===== src/rtl/inst_fetch.sv =====
// -----------------------------------------------------------------------------
// inst_fetch
//
// Instruction fetch stage of the pipelined RV32 core. Owns the program counter,
// runs the single-outstanding instruction-memory request/acknowledge handshake,
// and buffers up to two fetched {instruction, PC} pairs in a small FIFO whose
// head feeds the IF/ID instruction register.
//
// Ports
//   clk             clock
//   rst             synchronous, active-high reset
//   stall           IF/ID not accepting this cycle (hazard unit)
//   redirect_valid  one-cycle pulse: control-flow change from execute
//   redirect_pc     redirect target; bits [1:0] are ignored
//   imem_req        request outstanding (registered)
//   imem_addr       word-aligned request address, stable until ack
//   imem_ack        response valid this cycle
//   imem_rdata      instruction data, valid with imem_ack
//   inst_out        FIFO head instruction (0 when empty)
//   pc_out          PC of inst_out (0 when empty)
//   inst_valid      FIFO non-empty
//   bubble          ~inst_valid, drives IF/ID rst_ir
// -----------------------------------------------------------------------------
module inst_fetch #(
    parameter int                   BUS_WIDTH = 32,
    parameter logic [BUS_WIDTH-1:0] RESET_PC  = '0
) (
    input  logic                 clk,
    input  logic                 rst,
    input  logic                 stall,
    input  logic                 redirect_valid,
    input  logic [BUS_WIDTH-1:0] redirect_pc,
    output logic                 imem_req,
    output logic [BUS_WIDTH-1:0] imem_addr,
    input  logic                 imem_ack,
    input  logic [BUS_WIDTH-1:0] imem_rdata,
    output logic [BUS_WIDTH-1:0] inst_out,
    output logic [BUS_WIDTH-1:0] pc_out,
    output logic                 inst_valid,
    output logic                 bubble
);

    localparam int                   DEPTH   = 2;
    localparam logic [BUS_WIDTH-1:0] PC_STEP = BUS_WIDTH'(4);

    // IDLE: nothing outstanding.
    // BUSY: request at fetch_pc outstanding, its data will be kept.
    // DROP: request outstanding whose data must be thrown away because a
    //       redirect arrived while it was in flight; pending_pc holds where
    //       fetching continues once the stale response has been absorbed.
    typedef enum logic [1:0] {
        ST_IDLE = 2'd0,
        ST_BUSY = 2'd1,
        ST_DROP = 2'd2
    } state_t;

    state_t               state_reg, state_next;
    logic                 req_reg;
    logic [BUS_WIDTH-1:0] fetch_pc_reg, fetch_pc_next;
    logic [BUS_WIDTH-1:0] pending_pc_reg, pending_pc_next;

    // Two-entry FIFO of {inst, pc}; tiny, so it lives in flops.
    logic [BUS_WIDTH-1:0] fifo_inst_reg [DEPTH];
    logic [BUS_WIDTH-1:0] fifo_pc_reg   [DEPTH];
    logic                 rd_ptr_reg, rd_ptr_next;
    logic                 wr_ptr_reg, wr_ptr_next;
    logic [1:0]           count_reg, count_next;

    logic                 pop;
    logic                 push;
    logic                 flush;
    logic [1:0]           count_after_pop;
    logic [BUS_WIDTH-1:0] redirect_target;

    // The low two target bits are forced to zero; keep lint quiet about them.
    logic unused_redirect_lsbs;
    assign unused_redirect_lsbs = ^redirect_pc[1:0];
    assign redirect_target      = {redirect_pc[BUS_WIDTH-1:2], 2'b00};

    // -------------------------------------------------------------------------
    // State register
    // -------------------------------------------------------------------------
    always_ff @(posedge clk) begin
        if (rst) begin
            state_reg      <= ST_IDLE;
            req_reg        <= 1'b0;
            fetch_pc_reg   <= RESET_PC;
            pending_pc_reg <= RESET_PC;
            count_reg      <= 2'd0;
            rd_ptr_reg     <= 1'b0;
            wr_ptr_reg     <= 1'b0;
        end else begin
            state_reg      <= state_next;
            // imem_req is a flop of its own so the bus sees a clean signal.
            req_reg        <= (state_next != ST_IDLE);
            fetch_pc_reg   <= fetch_pc_next;
            pending_pc_reg <= pending_pc_next;
            count_reg      <= count_next;
            rd_ptr_reg     <= rd_ptr_next;
            wr_ptr_reg     <= wr_ptr_next;
        end
    end

    // FIFO storage. Contents need no reset: the outputs are gated by count.
    for (genvar gi = 0; gi < DEPTH; gi++) begin : g_entry
        always_ff @(posedge clk) begin
            if (push && (wr_ptr_reg == 1'(gi))) begin
                fifo_inst_reg[gi] <= imem_rdata;
                fifo_pc_reg[gi]   <= fetch_pc_reg;
            end
        end
    end

    // -------------------------------------------------------------------------
    // Next-state logic
    // -------------------------------------------------------------------------
    always_comb begin
        state_next      = state_reg;
        fetch_pc_next   = fetch_pc_reg;
        pending_pc_next = pending_pc_reg;
        push            = 1'b0;
        flush           = 1'b0;
        count_next      = count_reg;
        rd_ptr_next     = rd_ptr_reg;
        wr_ptr_next     = wr_ptr_reg;

        // A redirect flushes, so it never counts as a consume.
        pop             = (count_reg != 2'd0) && !stall && !redirect_valid;
        count_after_pop = count_reg - {1'b0, pop};

        if (redirect_valid) begin
            flush = 1'b1;
            unique case (state_reg)
                ST_IDLE: begin
                    fetch_pc_next = redirect_target;
                    state_next    = ST_BUSY;
                end
                ST_BUSY: begin
                    if (imem_ack) begin
                        // The returning word is stale; restart at the target.
                        fetch_pc_next = redirect_target;
                        state_next    = ST_BUSY;
                    end else begin
                        // Address must stay put until the ack, so park the
                        // target and swallow the in-flight response.
                        pending_pc_next = redirect_target;
                        state_next      = ST_DROP;
                    end
                end
                ST_DROP: begin
                    pending_pc_next = redirect_target;
                    if (imem_ack) begin
                        fetch_pc_next = redirect_target;
                        state_next    = ST_BUSY;
                    end
                end
                default: state_next = ST_IDLE;
            endcase
        end else begin
            unique case (state_reg)
                ST_IDLE: begin
                    // Only issue when the response is guaranteed a slot.
                    if (count_after_pop < 2'd2) begin
                        state_next = ST_BUSY;
                    end
                end
                ST_BUSY: begin
                    if (imem_ack) begin
                        push          = 1'b1;
                        fetch_pc_next = fetch_pc_reg + PC_STEP;
                        // After the push the FIFO holds count_after_pop + 1;
                        // keep requesting only while that leaves a free slot.
                        state_next    = (count_after_pop == 2'd0) ? ST_BUSY : ST_IDLE;
                    end
                end
                ST_DROP: begin
                    if (imem_ack) begin
                        fetch_pc_next = pending_pc_reg;
                        state_next    = ST_BUSY;
                    end
                end
                default: state_next = ST_IDLE;
            endcase
        end

        if (flush) begin
            count_next  = 2'd0;
            rd_ptr_next = 1'b0;
            wr_ptr_next = 1'b0;
        end else begin
            count_next  = count_after_pop + {1'b0, push};
            rd_ptr_next = rd_ptr_reg ^ pop;
            wr_ptr_next = wr_ptr_reg ^ push;
        end
    end

    // -------------------------------------------------------------------------
    // Output logic
    // -------------------------------------------------------------------------
    always_comb begin
        imem_req   = req_reg;
        imem_addr  = fetch_pc_reg;
        inst_valid = (count_reg != 2'd0);
        bubble     = (count_reg == 2'd0);
        inst_out   = '0;
        pc_out     = '0;
        if (count_reg != 2'd0) begin
            inst_out = fifo_inst_reg[rd_ptr_reg];
            pc_out   = fifo_pc_reg[rd_ptr_reg];
        end
    end

endmodule


===== config.mk =====
export PLATFORM = ihp-sg13g2
export DESIGN_NAME = inst_fetch
export DESIGN_NICKNAME = d
export VERILOG_FILES = /design/src/rtl/inst_fetch.sv
export SDC_FILE = /design/constraint.sdc
export NUM_CORES = 1
export LEC_CHECK = 0
export ABC_AREA = 1
export BUFFER_PORTS_ARGS = -buffer_cell sg13g2_buf_4
export CAP_MARGIN = 20
export CORE_MARGIN = 22
export CORE_UTILIZATION = 30
export CTS_BUF_LIST = sg13g2_buf_16
export CTS_CLUSTER_SIZE = 8
export DETAILED_ROUTE_END_ITERATION = 8
export HOLD_SLACK_MARGIN = 0.1
export SLEW_MARGIN = 40
export SYNTH_ARGS = -nofsm -noshare
export SYNTH_HDL_FRONTEND = slang
export SYNTH_SLANG_ARGS = --single-unit

===== constraint.sdc =====
create_clock -name clk -period 2.25 [get_ports clk]
set_input_delay 0.225 -clock clk [delete_from_list [all_inputs] [get_ports clk]]
set_output_delay 0.225 -clock clk [all_outputs]
set_load 0.02 [all_outputs]

Yosys cells after proc, flatten, opt, wreduce, memory -nomap -nowiden
Memory sizes are Yosys's and may differ from the RTL's. A register that Yosys moved wholly into a read port is not among the register bits.
Cells that the tools add are included.
Word-level totals
  register bits after elaboration: 71
  memory bits (writable): 128
  bits of input ports: 69
  memories kept: 2
Cells by class
  $add $sub $neg: 3
  $lt $le $gt $ge: 1
  eq/ne operators: 7
  multiplexer cells: 34
  bitwise logic cells: 3
  reductions and logical operators: 19
Memories
  fifo_inst_reg: words 2, bits a word 32, rd ports 1, clocked after memory_dff 1, wr ports 1, line 63  | logic [BUS_WIDTH-1:0] fifo_inst_reg [DEPTH];
  fifo_pc_reg: words 2, bits a word 32, rd ports 1, clocked after memory_dff 1, wr ports 1, line 64  | logic [BUS_WIDTH-1:0] fifo_pc_reg [DEPTH];
Operator list (number)
  two-way mux 32 bit: 9
  case mux 32 bit (2 select lines): 3
  OR reduction 32 bit: 2
  adder 32 x 3 -> 32 bit (second input constant): 1
  two-way mux 1 bit: 15
  case mux 2 bit (3 select lines): 2
  two-way mux 2 bit: 5
  logical NOT 2 bit: 3
  != test 3 x 2 -> 1 bit (second input constant): 2
  != test 3 bit (second input constant): 2
  nonzero test 2 bit: 3
  AND reduction 5 bit: 1
  logical AND 1 bit: 4
  OR reduction 2 bit: 2
  AND reduction 3 bit: 1
  nonzero test 3 bit: 1
  adder 2 x 1 -> 2 bit: 1
  == test 2 x 1 -> 1 bit (second input constant): 1
  == test 2 bit (second input constant): 1
  logical NOT 1 bit: 2
  less-than comparator 2 bit (second input constant): 1
  != test 2 bit (second input constant): 1
  subtractor 2 x 1 -> 2 bit: 1
  bitwise XOR 1 bit: 2
  NOT 1 bit: 1

Depth between registers and ports, before layout
Gate-level depths: netlist of the first run.
  depth after elaboration: 10
  mapped depth: 16

Worst setup path before layout of the first run
No wires, ideal clock.
  path kind: register to register
  start: register fetch_pc_reg[2], in the netlist imem_addr[2]
  end: register fetch_pc_reg[31], in the netlist imem_addr[31]
  setup time: 0.121 ns
  arrival: 1.979 ns
  data required time: 2.129 ns
  setup slack: 0.150 ns
  cell stages (with the launch flop): 17
  path buffers: 2
  clock period less this slack: 2.100 ns
  cell sequence: dfrbpq_1 > nand3_1 > nor3_2 > nand4_1 > nor3_2 > nand4_1 > buf_4 > nor3_2 > nand4_1 > buf_4 > nor3_2 > nand3_1 > nand2_1 > nand3_1 > nand2_1 > nand2_2 > a21oi_2
Between the ends
  word-level cells in the longest chain between the ends: 4
Ends and longest elaborated chain
  from (decl): line 59  | logic [BUS_WIDTH-1:0] fetch_pc_reg, fetch_pc_next;
  from (signal assigned): line 96  | fetch_pc_reg <= fetch_pc_next;
  adder 32 x 3 -> 32 bit: line 170  | fetch_pc_next = fetch_pc_reg + PC_STEP;
  two-way mux 32 bit: line 168  | if (imem_ack) begin
  case mux 32 bit (2 select lines): line 160  | unique case (state_reg)
  two-way mux 32 bit: line 131  | if (redirect_valid) begin
Every way passes these cells. The select of a mux whose other input is x is not followed.
A chain may end at the register's enable or synchronous reset.

Worst setup path in the final report of the first run
  start: register fetch_pc_reg[3], in the netlist imem_addr[3]
  end: register fetch_pc_reg[28], in the netlist imem_addr[28]
Same word-level chain as after synthesis.

==> results of run 1 <==
-- metal layers --
layer | vias to the layer above | global-route usage (%)
Metal1 | 4717 | -
Metal2 | 3886 | 15.9
Metal3 | 163 | 10.6
Metal4 | 2 | 0.0478
Metal5 | - | 0
-- critical path, stage by stage, from the launching register on --
cell	delay [ns]
dfrbpq_1	0.18
nand3_1	0.11
nor3_2	0.11
nand4_1	0.19
nor3_2	0.16
nand4_1	0.19
nor3_2	0.15
nand4_1	0.12
buf_2	0.12
nor3_2	0.13
buf_2	0.13
nand2_1	0.06
nand2_1	0.04
nand3_1	0.08
a21o_1	0.13
a21oi_1	0.07
-- what timing repair did --
action / 4_1_cts / 5_1_grt
hold buffers: 34 / 0
endpoints found under the hold margin: 61 / 0
setup buffers: 0 / 4
setup endpoints to repair: 0 / 5
-- cells in the mapped netlist (2+ instances only) --
| master | n |
|---|---|
| nand2_1 | 184 |
| nand3b_1 | 2 |
| dfrbpq_1 | 191 |
| nor3_2 | 4 |
| a21oi_1 | 158 |
| o21ai_1 | 262 |
| nand4_1 | 4 |
| nand2b_1 | 5 |
| nor2_1 | 24 |
| a221oi_1 | 8 |
| nand3_1 | 22 |
| buf_8 | 9 |
| buf_1 | 79 |
| inv_1 | 175 |
| nor3_1 | 4 |
| xnor2_1 | 7 |
| a21o_1 | 12 |
| buf_4 | 3 |
-- power groups by stage --
stage | logic [uW] | registers (uW) | clock network (uW)
floorplan | 505 | 5370 | 0
global placement | 809 | 5380 | 0
detailed placement | 825 | 5390 | 0
CTS | 873 | 5370 | 4460
global route | 988 | 5400 | 4590
finish | 872 | 5360 | 4390
-- area by class of cell --
type | instances | area share, %
flip-flops and latches | 191 | 38.9
multi-input cells | 701 | 25.7
tie cells | 195 | 5.89
clock buffers | 49 | 9.25
inverters | 176 | 3.99
clock inverters | 1 | 0.0226
repair buffers | 329 | 16.2
-- path summary, 6_finish.rpt --
| path | start | endpoint | slack, ns | cells after the start |
|---|---|---|---|---|
| worst max-delay path | imem_addr[3] | imem_addr[28] | 0.14 | 15 |
| worst min-delay path | redirect_pc[6] | pending_pc_reg[6] | 0.15 | 3 |
| worst max register to register | imem_addr[3] | imem_addr[28] | 0.14 | 15 |
| worst min register to register | pending_pc_reg[22] | pending_pc_reg[22] | 0.28 | 2 |
-- per-stage QoR --
step	area, um2	utilization, %
floorplan	18700	-
global placement	21200	37.1
detailed placement	21200	37.1
CTS	24000	42.0
global route	24000	42.1
finish	24000	42.1
-- logic make-up (layout without fill, tap and decap cells) --
family	count (synthesis)	after routing	share of synthesized area [%]
AO/OA/AOI/OAI	441	441	23.6
XOR/XNOR	8	8	0.670
buffers and inverters	267	555	10.3
flip-flops	191	191	54.0
multiplexers	1	1	0.105
other	2	195	0.0837
AND/OR/NAND/NOR	251	251	11.2
==> impl_metrics.yaml, run 1 <==
worst_setup_path:
  worstPathMaxFanout: 5
  critPathLaunchType: "register"
  cp.arrival_ns: 2.27
  cp_data_required_time_ns: 2.41
  worst_setup_path_end_kind: "register"
  path_class: "register to register"
outcome:
  violations: "fanout limit"
  status: "complete, but fails checks"
logic_synthesis:
  avgSynthCellArea_um2: 14.9
  yosys.area.top_type: "dfrbpq_1"
  synth_area_mm2: 0.0173
  ys_seq_area_share_pct: 54.0
  yosys_warnings: 1
  netlist_instances: 1161
  synth.top_cell.area_share_pct: 54.0
  synth_cell_types: 26
  synthFlopType: "dfrbpq_1"
  ys_ff_latch: 191
  synthTopCellsByArea: "dfrbpq_1 54%, o21ai_1 14%, a21oi_1 8.3%"
clocking:
  post_cts_resize_count: 0
  cts_tree: "built"
  cts_buffers: 49
  root_buffer: "buf_16"
  clock_path_buffers: 3
  clock-sinks: 191
  cts.clk_slew.worst_paths_ns: 0.02
  htreeDepth: 5
  clock_latency_ns: 0.30
floorplan:
  die_y_um: 284
  die-area_mm2: 0.0809
  rows: 63
  die_width_um: 284
  ioPinCount: 168
  initial_utilization_pct: 30.3
  coreArea_mm2: 0.0572
  tap_cells: 0
final_layout:
  largest_reg_flops: 64
  final-seq-area_mm2: 0.00936
  antenna_cells: 0
  layout_commonest_cell: "o21ai_1"
  syn_to_final_growth_pct: 38.7
  nets: 1712
  drive_gt1_share_pct: 13.7
  multi_input_area_mm2: 0.00617
  final_cell_mix: "262 x o21ai_1, 191 x dfrbpq_1, 191 x tiehi, 184 x nand2_1, 176 x inv_1"
  instances_no_fill: 1642
  fillers: 3457
place:
  io_buffers: 161
  place_congestion: 0.516
  dpl.hpwl_mm: 31.7
  placed_cells: 1554
  place_ws_ns: -0.0000298
drt:
  ant_nets: 0
  metal4WireLength_um: 997
  via_per_inst: 5.34
  drtIter0Drc: 457
  vias: 8768
  wl_per_cell_um: 24.3
  firstDrtPassIters: 5
  drc_errors: 0
  wirelength_mm: 39.9
  highest_layer: "Metal5"
  wl_metal3_mm: 17.9
  metal2_length_mm: 21.0
power_and_ir_drop:
  pwr-share-clk_pct: 41.3
  internal_power_uw: 8730
  finalPower_uw: 10600
  power_frac_comb_pct: 8.2
  powerDensity_mw_per_mm2: 442
  p_sw_uw: 1900
  p_seq_share_pct: 50.5
  peakVddDrop_uv: 10000
  cellLeakagePower_uw: 2.24
  swShare_pct: 17.9
sta:
  post-route-min-period_ns: 2.11
  fin_worst_skew_ns: 0.0104
  setup_tns_ns: 0
  setup_ws_ns: 0.144
  max_clock_freq_ghz: 0.475
  holdWs_ns: 0.146
  post-route-period-util_pct: 93.6
  drv_fanout: 1
  finalMaxSlewViolations: 0
  rsz0062_at_grt: "false"
  tightestPinTransition_ns: 0.334
  maxSlewHeadroom_pct: 86.7
  hold_viol_final: 0
  setup_viol: 0
global_routing:
  grt_usage_pct: 6.49
  antenna_found_initial: 0
  grt_max_degree: 17
  first_global_vias: 9231
  grt_pass1_wl_mm: 61.2
  grt-ovfl-total: 0
hold_path:
  hold_path_class: "input pin to register"
flow_run:
  cap_viol_max_count: 0
(Power assumes the default switching activity.)
==> run 2: changes to the inputs <==
CELL_PAD_IN_SITES_DETAIL_PLACEMENT = 1   (was unset)
CELL_PAD_IN_SITES_GLOBAL_PLACEMENT = 1   (was unset)
CORE_UTILIZATION = 44   (was 30)
PLACE_DENSITY_LB_ADDON = 0.1   (was unset)
==> impl_metrics.yaml, run 2 (same netlist as run 1, synthesis figures left out) <==
floorplan:
  die-area_mm2: 0.0588
  coreArea_mm2: 0.0390
  initial_utilization_pct: 44.5
  ioPinCount: 168
  die_width_um: 242
  rows: 52
  die_y_um: 242
  tap_cells: 0
clocking:
  clock_path_buffers: 3
  cts_tree: "built"
  clock_latency_ns: 0.31
  cts_buffers: 49
  htreeDepth: 5
  cts.clk_slew.worst_paths_ns: 0.02
  clock-sinks: 191
  post_cts_resize_count: 0
  root_buffer: "buf_16"
final_layout:
  largest_reg_flops: 64
  nets: 1718
  finalInstanceArea_mm2: 0.0241
  layout_commonest_cell: "o21ai_1"
  syn_to_final_growth_pct: 38.9
  antenna_cells: 0
  instances_no_fill: 1648
  final_cell_mix: "262 x o21ai_1, 191 x dfrbpq_1, 191 x tiehi, 184 x nand2_1, 176 x inv_1"
  drive_gt1_share_pct: 13.3
worst_setup_path:
  worst_setup_path_end_kind: "register"
  crit_family: "simple AND/OR/NAND/NOR gates"
  critPathLaunchType: "register"
  worstPathMaxFanout: 5
  cp_slowest_stage_delay_ns: 0.19
  cpMostUsedCell: "nor3_2"
  worst_path_max_delay_cell: "nand4_1"
  path_class: "register to register"
  cp.arrival_ns: 2.26
  worst-path-buf-inv: 2
  cp_data_required_time_ns: 2.40
  path_cells: "nand3_1 -> nor3_2 -> nand4_1 -> nor3_2 -> nand4_1 -> nor3_2 -> nand4_1 -> buf_4 -> nor3_2 -> buf_1 -> nand2_1 -> nand2_1 -> nand3_1 -> a21o_1 -> a21oi_1"
global_routing:
  first_global_vias: 9623
  grt_usage_pct: 9.53
  grt_pass1_wl_mm: 65.0
  antenna_found_initial: 0
  grt-ovfl-total: 0
  grt_max_degree: 17
drt:
  metal2_length_mm: 23.0
  highest_layer: "Metal4"
  metal4WireLength_um: 560
  vias: 8832
  drtIter0Drc: 387
  via_per_inst: 5.36
  drc_errors: 0
  ant_nets: 0
  wl_per_cell_um: 25.7
  wl_metal3_mm: 18.8
  wirelength_mm: 42.4
  firstDrtPassIters: 4
sta:
  setup_tns_ns: 0
  fin_worst_skew_ns: 0.0272
  post-route-period-util_pct: 93.8
  setup_viol: 0
  maxSlewHeadroom_pct: 82.8
  tightestPinTransition_ns: 0.431
  hold_viol_final: 0
  post-route-min-period_ns: 2.11
  drv_fanout: 1
  finalMaxSlewViolations: 0
  max_clock_freq_ghz: 0.474
  setup_ws_ns: 0.139
power_and_ir_drop:
  cellLeakagePower_uw: 0.945
  finalPower_uw: 10700
  peakVddDrop_uv: 13300
  powerDensity_mw_per_mm2: 443
place:
  placed_cells: 1558
  place_area_mm2: 0.0212
  place_congestion: 0.511
  place_ws_ns: 0.0429
  io_buffers: 161
  dpl.hpwl_mm: 32.4
hold_path:
  hold_path_class: "input pin to register"
outcome:
  status: "complete, but fails checks"
  violations: "fanout limit"
flow_run:
  cap_viol_max_count: 0
run 2: cell types whose count changed in the layout (fill, tap and decap cells not counted), sizes merged:
cell	previous run	this run
buf	344	348
dlygate4sd3	34	36
run 2: final timing paths:
kind	startpoint	end	slack, ns	cells after the start
worst max-delay path	imem_addr[4]	imem_addr[28]	0.14	15
worst min-delay path	redirect_pc[11]	pending_pc_reg[11]	0.15	3
worst max register to register	imem_addr[4]	imem_addr[28]	0.14	15
worst min register to register	pending_pc_reg[22]	pending_pc_reg[22]	0.28	2
run 2: report_power, final:
part,switching [uW],internal (uW)
combinational,529,368
sequential,167,5200
clock,1250,3150
total,1950,8720
run 2: layer usage:
| layer | vias to the layer above | global-route usage [%] |
|---|---|---|
| Metal3 | 96 | 15.3 |
| Metal4 | 0 | 0.142 |
| Metal2 | 4012 | 23.7 |
| Metal5 | - | 0 |
| Metal1 | 4724 | - |
run 2: tightest hold or removal path: cells and delay by family:
kind	cells	cell delay [ns]
AO/OA/AOI/OAI	2	0.12
buffers and inverters	1	0.06
run 2: final cells by class:
| type | instances | area [um2] |
|---|---|---|
| fill | 2575 | 14900 |
| multi-input combinational | 701 | 6170 |
| clock buffer | 49 | 2220 |
| tie | 195 | 1420 |
| sequential | 191 | 9360 |
| inverter | 176 | 960 |
| timing repair buffer | 335 | 3940 |
| clock inverter | 1 | 5.44 |
run 2: what timing repair did:
action                     CTS  global route
setup buffers                0             4
hold endpoints to repair    49             5
hold buffers                32             4
setup endpoints to repair    0             8
run 2: metrics by stage:
step	util (%)	hold slack, ns
2_1_floorplan	-	0.266
3_3_place_gp	54.5	0.276
3_5_place_dp	54.5	0.280
4_1_cts	61.5	0.102
5_1_grt	61.8	0.107
6_report	61.8	0.152
